## src/rtl/cascaded_vedic_divider_16bit.sv

```systemverilog
// rtl/cascaded_vedic_divider_16bit.sv - sequential unsigned divider, cascaded 16-bit stages, start/done handshake
// One quotient bit per cycle MSB first; results held from completion until the next accepted start.
module cascaded_vedic_divider_16bit #(
  parameter int WIDTH = 32
) (
  input  logic             clk,
  input  logic             rst_n,
  input  logic             start,
  input  logic [WIDTH-1:0] dividend,
  input  logic [WIDTH-1:0] divisor,
  output logic [WIDTH-1:0] quotient,
  output logic [WIDTH-1:0] remainder,
  output logic             done
);

  localparam int NSTAGE = WIDTH / 16;
  localparam int SW     = (NSTAGE > 1) ? $clog2(NSTAGE) : 1;

  localparam logic [1:0] S_IDLE = 2'd0;
  localparam logic [1:0] S_CALC = 2'd1;
  localparam logic [1:0] S_DONE = 2'd2;

  logic [1:0]       state_q,     state_d;
  logic [WIDTH-1:0] dq_q,        dq_d;
  logic [WIDTH-1:0] dvs_q,       dvs_d;
  logic [WIDTH-1:0] rem_q,       rem_d;
  logic [SW-1:0]    stage_q,     stage_d;
  logic [3:0]       bit_q,       bit_d;
  logic [WIDTH-1:0] quotient_q,  quotient_d;
  logic [WIDTH-1:0] remainder_q, remainder_d;
  logic             done_q,      done_d;

  logic [WIDTH:0]   trial;
  logic             q_bit;
  logic [WIDTH-1:0] rem_next;
  logic [WIDTH-1:0] dq_next;
  logic             last_iter;

  // dq holds the unconsumed dividend bits on top and the working quotient
  // bits filling in from the bottom, so after WIDTH shifts it is the quotient.
  always_comb begin
    trial     = {rem_q, dq_q[WIDTH-1]};
    q_bit     = (trial >= {1'b0, dvs_q});
    rem_next  = q_bit ? (trial[WIDTH-1:0] - dvs_q) : trial[WIDTH-1:0];
    dq_next   = {dq_q[WIDTH-2:0], q_bit};
    last_iter = (stage_q == '0) && (bit_q == 4'd15);
  end

  always_comb begin
    state_d     = state_q;
    dq_d        = dq_q;
    dvs_d       = dvs_q;
    rem_d       = rem_q;
    stage_d     = stage_q;
    bit_d       = bit_q;
    quotient_d  = quotient_q;
    remainder_d = remainder_q;
    done_d      = done_q;
    case (state_q)
      S_IDLE, S_DONE: begin
        if (start) begin
          dq_d    = dividend;
          dvs_d   = divisor;
          rem_d   = '0;
          stage_d = SW'(NSTAGE - 1);
          bit_d   = 4'd0;
          done_d  = 1'b0;
          state_d = S_CALC;
        end
      end
      S_CALC: begin
        dq_d  = dq_next;
        rem_d = rem_next;
        bit_d = bit_q + 4'd1;
        // Each 16-bit group resolved moves on to the next less significant group.
        if (bit_q == 4'd15) begin
          stage_d = stage_q - SW'(1);
        end
        if (last_iter) begin
          quotient_d  = dq_next;
          remainder_d = rem_next;
          done_d      = 1'b1;
          state_d     = S_DONE;
        end
      end
      default: state_d = S_IDLE;
    endcase
  end

  always_ff @(posedge clk) begin
    if (!rst_n) begin
      state_q     <= S_IDLE;
      dq_q        <= '0;
      dvs_q       <= '0;
      rem_q       <= '0;
      stage_q     <= '0;
      bit_q       <= 4'd0;
      quotient_q  <= '0;
      remainder_q <= '0;
      done_q      <= 1'b0;
    end else begin
      state_q     <= state_d;
      dq_q        <= dq_d;
      dvs_q       <= dvs_d;
      rem_q       <= rem_d;
      stage_q     <= stage_d;
      bit_q       <= bit_d;
      quotient_q  <= quotient_d;
      remainder_q <= remainder_d;
      done_q      <= done_d;
    end
  end

  assign quotient  = quotient_q;
  assign remainder = remainder_q;
  assign done      = done_q;

endmodule

```

## config.mk

```make
export PLATFORM = asap7
export DESIGN_NAME = cascaded_vedic_divider_16bit
export DESIGN_NICKNAME = d
export VERILOG_FILES = /design/src/rtl/cascaded_vedic_divider_16bit.sv
export SDC_FILE = /design/constraint.sdc
export NUM_CORES = 1
export LEC_CHECK = 0
export BUFFER_PORTS_ARGS = -buffer_cell BUFx2_ASAP7_75t_R
export CAP_MARGIN = 5
export CORE_ASPECT_RATIO = 1.1
export CORE_MARGIN = 0.5
export CORE_UTILIZATION = 45
export CORNER = TC
export DETAILED_ROUTE_END_ITERATION = 6
export PLACE_DENSITY_LB_ADDON = 0.12
export SLEW_MARGIN = 20
export SYNTH_ARGS = -nofsm -noshare
export SYNTH_HDL_FRONTEND = slang
export SYNTH_SLANG_ARGS = --single-unit
```

## constraint.sdc

```tcl
# times in ps, capacitances in fF
create_clock -name clk -period 420 [get_ports clk]
set_input_delay 21 -clock clk [delete_from_list [all_inputs] [get_ports clk]]
set_output_delay 21 -clock clk [all_outputs]
set_load 2 [all_outputs]
```

## asap7_excerpts/config.mk

```make
# Some lines of asap7/config.mk
# The design's config.mk overrides what is set with ?=.
export DONT_USE_CELLS          = *x1p*_ASAP7* *xp*_ASAP7*
export DONT_USE_CELLS          += SDF* ICG*
export PLACE_DENSITY ?= 0.60
export MIN_ROUTING_LAYER       ?= M2
export MIN_CLK_ROUTING_LAYER   ?= M4
export MAX_ROUTING_LAYER       ?= M7
```

## asap7_excerpts/tech.lef

```lef
# Some lines of asap7/lef/asap7_tech_1x_201209.lef
LAYER M2
  TYPE ROUTING ;
  DIRECTION HORIZONTAL ;
  WIDTH 0.018 ;
  PITCH 0.045 0.036 ;
END M2
LAYER M3
  TYPE ROUTING ;
  DIRECTION VERTICAL ;
  PITCH 0.036 ;
  WIDTH 0.018 ;
END M3
LAYER M4
  TYPE ROUTING ;
  DIRECTION HORIZONTAL ;
  PITCH 0.048 ;
  WIDTH 0.024 ;
END M4
LAYER M5
  TYPE ROUTING ;
  DIRECTION VERTICAL ;
  PITCH 0.048 ;
  WIDTH 0.024 ;
END M5
LAYER M6
  TYPE ROUTING ;
  DIRECTION HORIZONTAL ;
  PITCH 0.064 ;
  WIDTH 0.032 ;
END M6
LAYER M7
  TYPE ROUTING ;
  DIRECTION VERTICAL ;
  PITCH 0.064 ;
  WIDTH 0.032 ;
  TYPE ROUTING ;
  DIRECTION VERTICAL ;
END M7
# Some lines of asap7/lef/asap7sc7p5t_28_R_1x_220121a.lef
SITE asap7sc7p5t
  CLASS CORE ;
  SIZE 0.054 BY 0.270 ;
END asap7sc7p5t
```

## asap7_excerpts/setRC.tcl

```tcl
# Some lines of asap7/setRC.tcl
# Resistance in kohm and capacitance in fF, per um of wire. Final timing uses extracted values instead.
set_layer_rc -layer M2 -resistance 4.62311E-02 -capacitance 1.84542E-01
set_layer_rc -layer M3 -resistance 3.63251E-02 -capacitance 1.53955E-01
set_layer_rc -layer M4 -resistance 2.03083E-02 -capacitance 1.89434E-01
set_layer_rc -layer M5 -resistance 1.93005E-02 -capacitance 1.71593E-01
set_layer_rc -layer M6 -resistance 1.18619E-02 -capacitance 1.76146E-01
set_layer_rc -layer M7 -resistance 1.25311E-02 -capacitance 1.47030E-01
set_wire_rc -signal -resistance 3.23151E-02 -capacitance 1.73323E-01
set_wire_rc -clock -resistance 5.13971E-02 -capacitance 1.44549E-01
```

## asap7_excerpts/cells.lib

```liberty
/* Parts of the Liberty data used for synthesis and timing (excerpt, values as in the source).
   Cells: for some kinds of gate, the type with the most instances after synthesis of the first run.
   It also covers part of the worst setup path after synthesis of the first run. Some of that path's
   arcs have their delay table, in full. Where several tables fit an arc's edges, the slowest sets
   its delay; tables that set no delay on this path are left out. All files have the units and
   conditions of the first. Everything else is left out. */
/* asap7/lib/NLDM/asap7sc7p5t_AO_RVT_TT_nldm_211120.lib.gz */
library (asap7sc7p5t_AO_RVT_TT_nldm_211120) {
  delay_model : table_lookup;
  capacitive_load_unit (1,ff);
  leakage_power_unit : "1pW";
  time_unit : "1ps";
  voltage_unit : "1V";
  nom_temperature : 25;
  nom_voltage : 0.7;
  operating_conditions (PVT_0P7V_25C) {
    process : 1;
    temperature : 25;
    voltage : 0.7;
  }
  lu_table_template (delay_template_7x7_x1) {
    variable_1 : input_net_transition;
    variable_2 : total_output_net_capacitance;
  }
  cell (AO31x2_ASAP7_75t_R) {
    area : 0.23328;
    pin (Y) {
      direction : output;
      function : "(A1 * A2 * A3) + (B)";
      timing () {
        related_pin : "B";
        timing_sense : positive_unate;
        timing_type : combinational;
        when : "(A1 * A2 * !A3)";
        cell_rise (delay_template_7x7_x1) {
          index_1 ("5, 10, 20, 40, 80, 160, 320");
          index_2 ("1.44, 2.88, 5.76, 11.52, 23.04, 46.08, 92.16");
          values ( \
            "23.1034, 27.172, 33.856, 45.8553, 68.8557, 114.464, 205.637", \
            "24.6817, 28.6435, 35.279, 47.2633, 70.2593, 115.92, 207.099", \
            "27.9571, 31.9577, 38.6684, 50.6507, 73.6628, 119.332, 210.517", \
            "34.2765, 38.3376, 45.0851, 57.1325, 80.0991, 125.744, 216.96", \
            "43.6856, 48.0424, 55.0227, 67.2196, 90.31, 135.951, 227.187", \
            "57.2632, 62.0704, 69.4457, 81.9125, 105.101, 150.949, 242.083", \
            "76.7812, 82.2586, 90.3862, 103.38, 126.755, 172.509, 263.876" \
          );
        }
      }
    }
    pin (A1) {
      direction : input;
      capacitance : 1.10756;
    }
    pin (A2) {
      direction : input;
      capacitance : 1.03094;
    }
    pin (A3) {
      direction : input;
      capacitance : 1.02065;
    }
    pin (B) {
      direction : input;
      capacitance : 0.911775;
    }
  }
}
/* asap7/lib/NLDM/asap7sc7p5t_INVBUF_RVT_TT_nldm_220122.lib.gz */
library (asap7sc7p5t_INVBUF_RVT_TT_nldm_211120) {
  cell (INVx1_ASAP7_75t_R) {
    area : 0.04374;
    leakage_power () {
      value : 51.1588;
    }
    pin (Y) {
      direction : output;
      function : "!A";
    }
    pin (A) {
      direction : input;
      capacitance : 0.619928;
    }
  }
}
/* asap7/lib/NLDM/asap7sc7p5t_OA_RVT_TT_nldm_211120.lib.gz */
library (asap7sc7p5t_OA_RVT_TT_nldm_211120) {
  cell (OA211x2_ASAP7_75t_R) {
    area : 0.11664;
    leakage_power () {
      value : 158.446;
    }
    pin (Y) {
      direction : output;
      function : "(A1 * B * C) + (A2 * B * C)";
    }
    pin (A1) {
      direction : input;
      capacitance : 0.488092;
    }
    pin (A2) {
      direction : input;
      capacitance : 0.516908;
    }
    pin (B) {
      direction : input;
      capacitance : 0.393812;
    }
    pin (C) {
      direction : input;
      capacitance : 0.404454;
    }
  }
}
/* asap7/lib/NLDM/asap7sc7p5t_SEQ_RVT_TT_nldm_220123.lib */
library (asap7sc7p5t_SEQ_RVT_TT_nldm_220123) {
  cell (DFFHQNx1_ASAP7_75t_R) {
    area : 0.2916;
    leakage_power () {
      value : 229.737;
    }
    pin (QN) {
      direction : output;
      function : "IQN";
    }
    pin (CLK) {
      direction : input;
      capacitance : 0.474736;
    }
    pin (D) {
      direction : input;
      capacitance : 0.558822;
    }
    ff (IQN,IQNN) {
      clocked_on : "CLK";
      next_state : "!D";
    }
  }
}
/* asap7/lib/NLDM/asap7sc7p5t_SIMPLE_RVT_TT_nldm_211120.lib.gz */
library (asap7sc7p5t_SIMPLE_RVT_TT_nldm_211120) {
  lu_table_template (delay_template_7x7_x1) {
    variable_1 : input_net_transition;
    variable_2 : total_output_net_capacitance;
  }
  cell (AND2x2_ASAP7_75t_R) {
    area : 0.08748;
    leakage_power () {
      value : 149.786;
    }
    pin (Y) {
      direction : output;
      function : "(A * B)";
    }
    pin (A) {
      direction : input;
      capacitance : 0.483326;
    }
    pin (B) {
      direction : input;
      capacitance : 0.526322;
    }
  }
  cell (AND3x4_ASAP7_75t_R) {
    area : 0.20412;
    pin (Y) {
      direction : output;
      function : "(A * B * C)";
      timing () {
        related_pin : "C";
        timing_sense : positive_unate;
        timing_type : combinational;
        cell_rise (delay_template_7x7_x1) {
          index_1 ("5, 10, 20, 40, 80, 160, 320");
          index_2 ("2.88, 5.76, 11.52, 23.04, 46.08, 92.16, 184.32");
          values ( \
            "27.9807, 32.2054, 39.2313, 51.5948, 74.9552, 120.961, 212.702", \
            "29.1977, 33.4311, 40.4512, 52.8164, 76.175, 122.193, 213.932", \
            "31.2124, 35.4305, 42.4532, 54.8187, 78.1851, 124.199, 215.941", \
            "34.5504, 38.8005, 45.8211, 58.2186, 81.5913, 127.594, 219.334", \
            "39.4374, 43.837, 51.0378, 63.6578, 87.092, 133.154, 224.854", \
            "46.3679, 50.9219, 58.3003, 71.0348, 94.6331, 140.882, 232.65", \
            "54.2965, 59.2569, 67.0111, 80.1116, 103.843, 149.985, 241.94" \
          );
        }
      }
    }
    pin (A) {
      direction : input;
      capacitance : 0.994911;
    }
    pin (B) {
      direction : input;
      capacitance : 0.952843;
    }
    pin (C) {
      direction : input;
      capacitance : 0.984791;
    }
  }
}
```

* Word level (Yosys, flattened, before mapping)
Cells that the tools add are included.
** Operators by class
- Reduce and logical (&&, ||, !) cells :: 10
- Muxes and demuxes :: 16
- Divide/modulo/power cells :: 0
- Equality and inequality tests :: 6
- $mul :: 0
- Bitwise operators :: 1
- $add $sub $neg :: 3
- Shift operators :: 0
- $lt $le $gt $ge :: 1
** Operators with widths (count)
- 32-bit case mux with 2 select lines :: 2
- 32-bit 2-to-1 mux :: 3
- 33-bit by 32-bit greater-or-equal comparator with 1-bit output :: 1
- 32-bit subtractor :: 1
- 4-bit case mux with 2 select lines :: 1
- 2-bit AND reduction :: 4
- 2-bit != test (second input constant) :: 3
- 3-bit AND reduction :: 2
- 4-bit by 1-bit adder with 4-bit output (second input constant) :: 1
- 4-bit == test (second input constant) :: 1
- 1-bit 2-to-1 mux :: 4
- 2-bit 2-to-1 mux :: 2
- 4-bit 2-to-1 mux :: 1
- 1-bit case mux with 2 select lines :: 2
- 2-bit case mux with 2 select lines :: 1
- 2-bit by 1-bit == test with 1-bit output (second input constant) :: 1
- 2-bit == test (second input constant) :: 1
- 2-bit logical NOT :: 1
- 2-bit nonzero test :: 1
- 2-bit OR reduction :: 1
- 1-bit logical AND :: 1
- 1-bit inverter :: 1
- 1-bit subtractor (second input constant) :: 1
** Word-level totals
- Bits in latches :: 0
- Memory bits (read-only) :: 0
- Output and inout port bits :: 65
- Register bits :: 168
- Memories kept :: 0
- Logic and storage cells :: 46
- RAM bits :: 0
- Input bits :: 67

* Logic depth before layout (Yosys ltp)
Gate-level depths: netlist of the first run.
- Depth in word-level cells :: 4
- Gate-level depth with buffers :: 14
- Depth with buffers taken out :: 12

* Least setup slack after synthesis of the first run
OpenSTA, ideal clock, no wires.
- Path type :: flip-flop to flip-flop
- Start :: register dvs_q[12]
- End :: register remainder_q[25] (netlist: remainder[25])
- Path buffers :: 2
- Required time :: 399.7 ps
- Library setup time :: 20.3 ps
- Path slack :: 5.4 ps
- Cell stages (with the launch flop) :: 12
- Data arrival time :: 394.4 ps
- Clock period less this slack :: 414.6 ps
- Cells stage by stage :: DFFHQNx1 XNOR2x2 AND3x4 AND5x2 AND5x2 AO211x2 AO31x2 OR2x2 BUFx6f BUFx4f AND5x1 AO221x2
** On the way
- Cells in the longest elaborated chain, start to end :: 2
- Elaborated cells between the ends (all ways) :: 3
- Classes of those cells :: add/sub: 1; order compare: 1; mux: 1
** Ends and longest elaborated chain
- start: declaration :: line 25 : logic [WIDTH-1:0] dvs_q, dvs_d;
- start signal: assignment :: line 104 : dvs_q <= dvs_d;
- 32-bit subtractor or 33-bit by 32-bit greater-or-equal comparator with 1-bit output (tied branches) :: line 44, 43
- 32-bit 2-to-1 mux * :: line 44 : rem_next = q_bit ? (trial[WIDTH-1:0] - dvs_q) : trial[WIDTH-1:0];
- end signal: assignment :: line 109 : remainder_q <= remainder_d;
- end: declaration :: line 30 : logic [WIDTH-1:0] remainder_q, remainder_d;
Mark *: on every way between the ends. The rest lies on a longest branch, timed or not.
A chain may end at the register's enable or synchronous reset.

* Final worst setup path of the first run
- Start :: register dvs_q[0]
- End :: register rem_q[22]
** On the way
- Cells in the longest elaborated chain, start to end :: 3
- Elaborated cells between the ends (all ways) :: 4
- Classes of those cells :: add/sub: 1; order compare: 1; mux: 2
** Ends and longest elaborated chain
- 32-bit subtractor or 33-bit by 32-bit greater-or-equal comparator with 1-bit output (tied branches) :: line 44, 43
- 32-bit 2-to-1 mux * :: line 44
- 32-bit case mux with 2 select lines * :: line 59 : case (state_q)
- end signal: assignment :: line 105 : rem_q <= rem_d;
- end: declaration :: line 26 : logic [WIDTH-1:0] rem_q, rem_d;
Marked as above.

* Cells and area after synthesis of the first run, for the excerpt's cell types
** Cells by type
- DFFHQNx1 :: count 168, total area 48.989 um2
- INVx1 :: count 150, total area 6.561 um2
- AND2x2 :: count 113, total area 9.885 um2
- OA211x2 :: count 102, total area 11.897 um2
- AO31x2 :: count 2, total area 0.467 um2
- AND3x4 :: count 2, total area 0.408 um2
- types not in the excerpt (39) :: count 694, total area 73.964 um2
- all cells :: count 1231, total area 152.171 um2

* Slew, load and delay along the worst setup path after synthesis of the first run
OpenSTA, ideal clock, no wires.
** Start of the path
- Path type :: flip-flop to flip-flop
- Clock arrival at the launching flip-flop :: 0.0 ps
** Arc by arc
- DFFHQNx1 :: arc CLK to QN, edges rise to fall, input transition 0.0 ps, fanout 6, load capacitance 4.58 fF, cell delay 64.5 ps, arrival at the output 64.5 ps
- XNOR2x2 :: arc B to Y, edges fall to rise, input transition 45.7 ps, fanout 4, load capacitance 3.03 fF, cell delay 42.2 ps, arrival at the output 106.8 ps
- AND3x4 :: arc C to Y, edges rise to rise, input transition 20.0 ps, fanout 3, load capacitance 2.02 fF, cell delay 30.0 ps, arrival at the output 136.7 ps
- AND5x2 :: arc B to Y, edges rise to rise, input transition 13.2 ps, fanout 1, load capacitance 0.95 fF, cell delay 35.9 ps, arrival at the output 172.7 ps
- AND5x2 :: arc B to Y, edges rise to rise, input transition 14.7 ps, fanout 1, load capacitance 0.81 fF, cell delay 36.0 ps, arrival at the output 208.6 ps
- AO211x2 :: arc B to Y, edges rise to rise, input transition 14.2 ps, fanout 1, load capacitance 0.91 fF, cell delay 24.6 ps, arrival at the output 233.2 ps
- AO31x2 :: arc B to Y, edges rise to rise, input transition 11.1 ps, fanout 7, load capacitance 4.34 fF, cell delay 32.4 ps, arrival at the output 265.6 ps
- OR2x2 :: arc B to Y, edges rise to rise, input transition 25.3 ps, fanout 1, load capacitance 1.20 fF, cell delay 23.9 ps, arrival at the output 289.5 ps
- BUFx6f :: arc A to Y, edges rise to rise, input transition 10.3 ps, fanout 9, load capacitance 8.53 fF, cell delay 21.0 ps, arrival at the output 310.5 ps
- BUFx4f :: arc A to Y, edges rise to rise, input transition 16.8 ps, fanout 10, load capacitance 4.68 fF, cell delay 22.4 ps, arrival at the output 332.9 ps
- AND5x1 :: arc C to Y, edges rise to rise, input transition 14.5 ps, fanout 1, load capacitance 0.47 fF, cell delay 39.4 ps, arrival at the output 372.3 ps
- AO221x2 :: arc C to Y, edges rise to rise, input transition 15.0 ps, fanout 1, load capacitance 0.56 fF, cell delay 22.0 ps, arrival at the output 394.4 ps
** End of the path
- Data arrival time :: 394.4 ps
- Required time :: 399.7 ps
- Path slack :: 5.4 ps

==> results.md, run 1 <==
- Outcome: finished, final reports clean
- Fin crit period: 414 ps
- Hold WS: 4.09 ps
- First-pass GRT wire length: 5.43 mm
- Synth Net Count: 1299
- Root Driver: BUFx4
- FF+latch count, synth: 168
- Pre-CTS setup slack: -8.19 ps
- CTS tree: done
- Total Wirelength: 3.54 mm
- N_diodes: 0
- Crit path launch: dvs_q[0]
- Mapped Cells: 1231
- Reg2reg end: rem_q[22]
- Internal: 866 uW
- CP max FO: 16
- Most common cell after layout, fill and taps aside: BUFx2
- Post-Syn Area per Cell: 0.124 um2
- Port Buffers: 131
- Largest net degree at the start of global routing: 141
- CTS clk-pin slew, worst paths: 19 ps
- Setup violators final: 0
- Gpl congestion: 0.597
- Depth of the worst register-to-register path: 12
- Share of the yosys chip area belonging to registers: 0.322
- # IOs: 132
- Final setup TNS: 0 ps
- Post-synthesis cell type count: 45
- Post-DP Area: 166 um2
- Number of global-route vias before repair: 10527
- Post-DP HPWL: 2.52 mm
- Total number of H-tree levels: 4
- Simple-Gate Fraction of Synth Area: 0.249
- Final WS setup: 6.13 ps
- PwrDens: 6710 nW/um2
- Routed WL per cell: 2.15 um
- DR DRC count: 0
- Worst-skew pair later-pin latency: 88 ps
- Commonest non-fill, non-tap cells in the layout: 243 x BUFx2, 168 x DFFHQNx1, 150 x INVx1, 113 x AND2x2, 102 x OA211x2
- Total grt overflow: 0
- Avg Vias per Cell: 7.26
- Worst Path Required: 501 ps
- Psw: 349 uW
- Die width: 18.5 um
- Static Leak: 0.187 uW
- Critical Path, Cell by Cell: BUFx3 -> XNOR2x2 -> AND3x1 -> AND5x2 -> AND5x2 -> AO211x2 -> AO31x2 -> BUFx6f -> NOR2x1 -> OR3x1 -> AND3x1 -> OA21x2
- Max incr delay on CP: 56 ps
- Gate power share: 0.225
- Design area: 181 um2
- MaxCap Viol Count: 0
- Mapped Area: 152 um2
- CP arrival: 495 ps
- Fin. Hold Viols: 0
- CP endpoint: rem_q[22]
- Power share of the clock group: 0.358
- Worst setup SP type: flip-flop
- Post-route ant nets: 0
- Slew @ Worst Pin: 200 ps
- Bufs on Longest Clock Path: 2
- R2R setup slack: 6 ps
- Die Area: 376 um2
- RSZ-0062 raised after global routing: yes
- CP Capture Type: flip-flop
- Area share of fa/ha/maj cells after synthesis: 0.0126
- CTS sink cnt: 168
- Crit Reg-Reg Startpoint: dvs_q[0]
- Switching Fraction: 0.288
- Post-synthesis compound-gate area fraction: 0.251
- Clk_skew: 7.11 ps
- Die Ht: 20.3 um
- YS warnings: 1
- Final cell count without fillers: 1649
- Slew Viols, Final: 0
- 1st-iter DRT viols: 393
- FMAX: 2420 MHz
- Inst Count DP: 1497
- Initial Util: 0.455
- Share of layout cells above drive strength 1: 0.504
- Core footprint: 334 um2
- Area growth syn-to-layout: 19.1%
- Rel. slew slack: 0.376
- Num CTS Buffers: 17
- Row cnt: 71
- Slowest-stage cell, CP: DFFHQNx1
- Fillers: 1838
- Total track usage: 0.113
- Post-synthesis xor/xnor area fraction: 0.0773
- Min-Delay Path Class: in2reg
- Iteration count of the initial detailed-routing pass: 4
- Largest family of logic cells by synthesized area: compound AO/OA/AOI/OAI gates
- Final Cycle Share: 0.985
- Critical path class: reg2reg
- Maximum VDD drop: 3.29 mV
- Total Nets Final: 1562
- Sequential share of power: 0.417
- DR vias: 11976
==> critical path: cells and delay by family (launching register included) <==
| kind | cells | cell delay, ps |
|---|---|---|
| buf+inv | 2 | 51 |
| simple gates | 6 | 193 |
| xor+xnor | 1 | 28 |
| flops | 1 | 56 |
| compound gates | 3 | 77 |
==> registers in the layout, indices dropped and copies added, names as in the netlist <==
name and count:
bit_q 4, done 1, dq_q 32, dvs_q 32, quotient 32, rem_q 32, remainder 32, stage_q 1
state_q 2
==> cell usage after synthesis, drive strengths merged <==
cell | number | share of area
AND2 | 115 | 0.067
AND3 | 65 | 0.039
AND4 | 24 | 0.016
AND5 | 17 | 0.015
AO21 | 73 | 0.042
AO211 | 4 | 0.0061
AO22 | 8 | 0.0069
AO221 | 24 | 0.023
AO222 | 1 | 0.0011
AO31 | 2 | 0.0031
AO32 | 34 | 0.026
AOI21 | 23 | 0.018
AOI211 | 4 | 0.0046
AOI22 | 1 | 0.00096
AOI221 | 2 | 0.0027
BUF | 83 | 0.044
DFFHQN | 168 | 0.32
FA | 1 | 0.0013
INV | 151 | 0.043
MAJ | 13 | 0.011
NAND2 | 101 | 0.058
NAND3 | 4 | 0.0042
NOR2 | 10 | 0.0057
OA21 | 42 | 0.028
OA211 | 102 | 0.078
OA22 | 1 | 0.00096
OA31 | 3 | 0.0043
OAI21 | 7 | 0.0054
OR2 | 32 | 0.018
OR3 | 40 | 0.024
OR4 | 3 | 0.0020
XNOR2 | 66 | 0.070
XOR2 | 7 | 0.0074
==> logic make-up after synthesis <==
logic type | count (synthesis)
adders and majority gates | 14
and+or+nand+nor | 411
buffers and inverters | 234
xor gates and xnor gates | 73
DFF | 168
AOI/OAI and AO/OA | 331
==> per-layer routing <==
| metal | routed length [um] | track usage | part of all wire | vias up |
|---|---|---|---|---|
| M7 | 0 | 0 | 0 | - |
| M6 | 0 | 0 | 0 | 0 |
| M5 | 51 | 0.0193 | 0.014 | 0 |
| M4 | 270 | 0.0210 | 0.076 | 83 |
| M3 | 1690 | 0.221 | 0.48 | 594 |
| M2 | 1530 | 0.291 | 0.43 | 6506 |
| M1 | - | - | - | 4793 |
==> power groups by stage <==
stage / Clock (uW) / Combinational, uW / Sequential (uW)
2_1_floorplan: 0 / 203 / 525
3_3_place_gp: 0 / 250 / 523
4_1_cts: 440 / 269 / 507
5_1_grt: 453 / 285 / 506
3_5_place_dp: 0 / 249 / 523
6_report: 435 / 274 / 506
==> through the flow <==
stage / total power (uW) / util
after floorplan: 728 / -
after global placement: 773 / 0.497
after detailed placement: 773 / 0.497
after CTS: 1220 / 0.537
after global routing: 1240 / 0.542
final: 1220 / 0.542
==> timing repair <==
action	in CTS	in global routing
pin swaps	1	8
gates resized for setup	3	0
endpoints found under the hold margin	66	13
gates cloned	0	1
setup endpoints to repair	21	17
hold buffers	100	13
setup buffers	3	2
==> how the worst min path moves through the flow <==
stage	from	to	slack (ps)	cells after the start
floorplan	divisor[12]	dvs_q[12]	40	1
global placement	divisor[15]	dvs_q[15]	57	2
detailed placement	divisor[15]	dvs_q[15]	57	2
CTS	dividend[12]	dq_q[12]	0.02	4
global route	dividend[25]	dq_q[25]	0.03	5
finish	dividend[16]	dq_q[16]	4	5
==> layout make-up <==
cell class	count	area [um2]	area share
clock inverters	12	1.47	0.00813
well taps	142	4.14	0.0229
clock buffers	20	4.21	0.0233
multi-input cells	830	90.1	0.497
repair buffers	326	25.6	0.142
flip-flops and latches	168	49.0	0.270
inverters	151	6.62	0.0365
(Power assumes the default switching activity.)
==> run 2: changes to the inputs <==
- clock period: 420 -> 397 ps (I/O delays scaled with it)
==> run 2 against run 1 <==
Compared with the run above: the run now ends with negative setup slack unresolved; first-iteration DRC count is 12% lower; die area stayed put; clock power is 20% higher; sequential cell count stayed put; via count is 3.0% higher; worst hold slack worse by 0.18 ps; wire length is 2.3% higher; setup slack worse by 23 ps; sequential power is 5.7% higher; critical path depth is 1 lower; final area is 4.8% higher.
==> results.md, run 2 (synthesis gave the netlist of run 1 again) <==
- Multi-input logic area: 90.6 um2
- DR DRC count: 0
- CTS clk-pin slew, worst paths: 18 ps
- Total track usage: 0.116
- PwrDens: 7200 nW/um2
- Fillers: 1867
- 1st-iter DRT viols: 347
- Setup violators final: 37
- Commonest non-fill, non-tap cells in the layout: 252 x BUFx2, 168 x DFFHQNx1, 148 x INVx1, 138 x BUFx3, 112 x AND2x2
- Slew Viols, Final: 0
- CP Buf/Inv Count: 0
- Design area: 190 um2
- Total grt overflow: 0
- Root Driver: BUFx4
- Rel. slew slack: 0.443
- Worst Path Required: 469 ps
- FMAX: 2420 MHz
- Port Buffers: 131
- Die Area: 376 um2
- Pre-CTS setup slack: -16.7 ps
- Final setup TNS: -206 ps
- Fin. Hold Viols: 0
- MaxCap Viol Count: 0
- Row cnt: 71
- Post-DP HPWL: 2.58 mm
- CP Capture Type: flip-flop
- Crit Reg-Reg Startpoint: dq_q[31]
- Slowest-stage cell, CP: DFFHQNx1
- Num CTS Buffers: 17
- Register area: 49.0 um2
- Routed WL per cell: 2.10 um
- Total Nets Final: 1638
- Max incr delay on CP: 68 ps
- Critical Path, Cell by Cell: AND2x2 -> FAx1 -> MAJx2 -> OA211x2 -> OR2x2 -> AO32x1 -> AO221x1 -> XOR2x2 -> AO21x1 -> AND3x1 -> OA21x2
- Fin util: 0.568
- Hold WS: 3.91 ps
- Reg2reg end: remainder[28]
- First-pass GRT wire length: 5.53 mm
- N_diodes: 0
- Final WS setup: -17.0 ps
- Fin crit period: 414 ps
- Area growth syn-to-layout: 24.8%
- Initial Util: 0.455
- Crit-path leading delay family: compound AO/OA/AOI/OAI gates
- Critical path class: reg2reg
- Total number of H-tree levels: 4
- CTS tree: done
- Internal: 994 uW
- Gate power share: 0.226
- Avg Vias per Cell: 7.15
- Gpl congestion: 0.597
- Switching Fraction: 0.273
- CP max FO: 5
- R2R setup slack: -17 ps
- Post-route ant nets: 0
- Total Wirelength: 3.62 mm
- Maximum VDD drop: 3.16 mV
- CP arrival: 486 ps
- Die width: 18.5 um
- Outcome: complete, but fails checks
- Bufs on Longest Clock Path: 2
- Slew @ Worst Pin: 178 ps
- Min-Delay Path Class: in2reg
- CTS sink cnt: 168
- Number of global-route vias before repair: 10854
- Die Ht: 20.3 um
- Final Cycle Share: 1.04
- Share of layout cells above drive strength 1: 0.534
- Clk_skew: 7.04 ps
- RSZ-0062 raised after global routing: yes
- Post-DP Area: 172 um2
- Largest net degree at the start of global routing: 95
- Static Leak: 0.203 uW
- Worst setup SP type: flip-flop
- # IOs: 132
- Critical path depth: 11
- Crit path launch: dq_q[31]
- Most common cell after layout, fill and taps aside: BUFx2
- Failing checks: negative setup slack
- DR vias: 12339
- Sequential share of power: 0.391
- Psw: 373 uW
- Power share of the clock group: 0.383
- CP endpoint: remainder[28]
- Iteration count of the initial detailed-routing pass: 4
- Depth of the worst register-to-register path: 11
- Core footprint: 334 um2
- Worst-skew pair later-pin latency: 88 ps
## run 2: changes by cell type in the layout (fill, tap and decap cells not counted), moves of 4 or more
cell | previous run | this run
BUFx3 | 77 | 138
BUFx6f | 3 | 14
AO21x2 | 1 | 5
BUFx2 | 243 | 252
INVx5 | 5 | 1
AO21x1 | 72 | 68
## run 2: layout make-up
| type | count | share of cell area |
|---|---|---|
| Clock buffer | 23 | 0.0284 |
| Multi-Input combinational cell | 829 | 0.477 |
| Sequential cell | 168 | 0.258 |
| Clock inverter | 9 | 0.00959 |
| Timing Repair Buffer | 403 | 0.171 |
| Tap cell | 142 | 0.0218 |
| Inverter | 151 | 0.0350 |
## run 2: power by group through the flow
stage                     clock network (uW)  logic (uW)  registers (uW)
final                                    523         309             535
after global routing                     543         322             535
after CTS                                527         304             535
after detailed placement                   0         281             553
after global placement                     0         281             553
after floorplan                            0         215             556
## run 2: tightest hold or removal path: cells and delay by family
family                 cells  cell delay, ps
AOI/OAI and AO/OA          2              34
buffers and inverters      2              32
and+or+nand+nor            1              18
## run 2: what timing repair did
action	4_1_cts	5_1_grt
pin swaps	16	38
setup endpoints to repair	52	56
hold buffers	107	14
gates resized for setup	5	6
setup buffers	10	9
endpoints found under the hold margin	77	14
gates cloned	0	1
## run 2: stage by stage
| step | power [uW] | instances |
|---|---|---|
| finish | 1370 | 1725 |
| global route | 1400 | 1725 |
| CTS | 1370 | 1701 |
| detailed placement | 834 | 1552 |
| global placement | 835 | 1552 |
| floorplan | 771 | 1231 |
## run 2: worst min path at each step
stage / from / endpoint / slack [ps] / cells past startpoint
detailed placement: divisor[12] / dvs_q[12] / 56 / 2
floorplan: divisor[12] / dvs_q[12] / 39 / 1
global placement: divisor[12] / dvs_q[12] / 55 / 2
global route: divisor[7] / dvs_q[7] / 0.003 / 4
CTS: divisor[6] / dvs_q[6] / 0.02 / 4
finish: dividend[20] / dq_q[20] / 4 / 5
## run 2: metal layers
metal  vias to the layer above  share of wire  GRT usage  wire (um)
M1                        4947              -          -          -
M2                        6717           0.42      0.292       1510
M3                         590           0.49      0.232       1760
M4                          85          0.082     0.0213        296
M5                           0          0.015     0.0197         55
M6                           0              0          0          0
M7                           -              0          0          0
==> run 3: changes to the inputs <==
--- a/config.mk
+++ b/config.mk
@@ -10,3 +10,3 @@
 export CORE_ASPECT_RATIO = 1.1
-export CORE_MARGIN = 0.5
+export CORE_MARGIN = 1
 export CORE_UTILIZATION = 45
==> constraint.sdc (replaced) <==
# times in ps, capacitances in fF
create_clock -name clk -period 397 [get_ports clk]
set_input_delay 79.4 -clock clk [delete_from_list [all_inputs] [get_ports clk]]
set_output_delay 79.4 -clock clk [all_outputs]
set_load 2 [all_outputs]
==> run 3 against run 2 <==
Compared with the run above: the run still ends with negative setup slack unresolved; maximum frequency increased by 1.3%; final area is 4.0% lower; sequential power about the same; combinational power decreased by 4%; worst hold slack gained 18 ps; critical path type unchanged; largest power group is now clock.
==> results.md, run 3 (synthesis gave the netlist of run 1 again) <==
- Outcome: complete, but fails checks
- Failing checks: negative setup slack
- Final Cycle Share: 1.03
- Routed WL per cell: 2.29 um
- Design area: 182 um2
- DR vias: 12040
- Bufs on Longest Clock Path: 2
- Die width: 19.5 um
- Slew Viols, Final: 0
- Post-route ant nets: 0
- Total track usage: 0.106
- Root Driver: BUFx4
- Total number of H-tree levels: 4
- Slew @ Worst Pin: 143 ps
- Clk_skew: 7.40 ps
- Static Leak: 0.197 uW
- Inst Count DP: 1566
- PwrDens: 7490 nW/um2
- CP max FO: 4
- Power share of the clock group: 0.392
- Final WS setup: -11.8 ps
- Number of global-route vias before repair: 10794
- MaxCap Viol Count: 0
- Switching Fraction: 0.264
- N_diodes: 0
- Die Area: 416 um2
- Total grt overflow: 0
- Initial Util: 0.454
- Post-DP Area: 173 um2
- Final cell count without fillers: 1619
- Die Ht: 21.3 um
- Share of layout cells above drive strength 1: 0.502
- Largest net degree at the start of global routing: 65
- Post-DP HPWL: 2.74 mm
- Multi-input logic area: 90.7 um2
- CTS tree: done
- CP Capture Type: flip-flop
- Depth of the worst register-to-register path: 12
- Final setup TNS: -128 ps
- Fillers: 1828
- Total Wirelength: 3.70 mm
- Iteration count of the initial detailed-routing pass: 6
- Worst-skew pair later-pin latency: 87 ps
- Port Buffers: 131
- Fin crit period: 409 ps
- # IOs: 132
- CTS sink cnt: 168
- Internal: 1010 uW
- Avg Vias per Cell: 7.44
- Area growth syn-to-layout: 19.9%
- Worst setup SP type: flip-flop
- Register area: 49.0 um2
- Setup violators final: 30
- Min-Delay Path Class: in2reg
- Worst Path Required: 468 ps
- CTS clk-pin slew, worst paths: 21 ps
- First-pass GRT wire length: 5.63 mm
- Sequential share of power: 0.391
- 1st-iter DRT viols: 396
- Maximum VDD drop: 4.01 mV
- CP arrival: 480 ps
- Gate power share: 0.217
- Rel. slew slack: 0.553
- Hold Path Depth: 2
- Num CTS Buffers: 17
- FMAX: 2450 MHz
- Gpl congestion: 0.627
- Total Nets Final: 1532
- DR DRC count: 0
- Post-CTS Hold Fix Bufs: 0
- RSZ-0062 raised after global routing: yes
- Core footprint: 335 um2
- Commonest non-fill, non-tap cells in the layout: 168 x DFFHQNx1, 152 x BUFx3, 148 x INVx1, 131 x BUFx2, 111 x AND2x2
- Critical path class: reg2reg
- Row cnt: 71
- Psw: 360 uW
- Most common cell after layout, fill and taps aside: DFFHQNx1
- Fin. Hold Viols: 0
run 3: power groups by stage:
| stage | clock network (uW) | registers, uW | logic, uW |
|---|---|---|---|
| global placement | 0 | 553 | 284 |
| floorplan | 0 | 556 | 215 |
| global route | 557 | 535 | 308 |
| CTS | 542 | 536 | 292 |
| finish | 536 | 535 | 297 |
| detailed placement | 0 | 553 | 285 |
run 3: cell type report:
class,count,area share
Timing Repair Buffer,297,0.137
Clock inverter,6,0.00583
Sequential cell,168,0.269
Clock buffer,26,0.0328
Multi-Input combinational cell,829,0.497
Inverter,151,0.0365
Tap cell,142,0.0227
run 3: stage by stage:
stage               setup slack, ps  total power, uW  utilization  hold slack, ps
floorplan                     -15.3              771            -            56.4
global placement              -15.0              838        0.515            59.3
detailed placement            -25.5              838        0.515            59.0
CTS                           -7.55             1370        0.541            19.5
global route                  -20.9             1400        0.544            16.8
finish                        -11.8             1370        0.544            21.6
run 3: repair_timing:
item,4_1_cts,5_1_grt
setup endpoints to repair,59,61
pin swaps,25,32
gates resized for setup,16,6
gates cloned,1,0
setup buffers,9,11
run 3: critical path, stage by stage (launching register included):
cell and delay [ps]:
DFFHQNx1 55, INVx1 18, AND2x2 25, FAx1 23
MAJx2 36, OA211x2 35, OR2x2 30, AO32x1 34
AO221x1 31, XOR2x2 38, AO21x1 21, AND3x1 25
OA21x2 22
run 3: worst paths after layout:
path	to	startpoint	slack, ps
setup / recovery	remainder[28]	dvs_q[0]	-12
setup reg to reg	remainder[28]	dvs_q[0]	-12
hold reg to reg	dq_q[31]	dq_q[30]	54
hold / removal	dvs_q[8]	divisor[8]	22
run 3: per-layer routing:
| metal | routed length (um) | vias to the layer above | global-route usage |
|---|---|---|---|
| M3 | 1770 | 630 | 0.209 |
| M1 | - | 4734 | - |
| M6 | 0 | 0 | 0 |
| M5 | 87 | 0 | 0.0250 |
| M4 | 282 | 83 | 0.0246 |
| M7 | 0 | - | 0 |
| M2 | 1560 | 6593 | 0.256 |
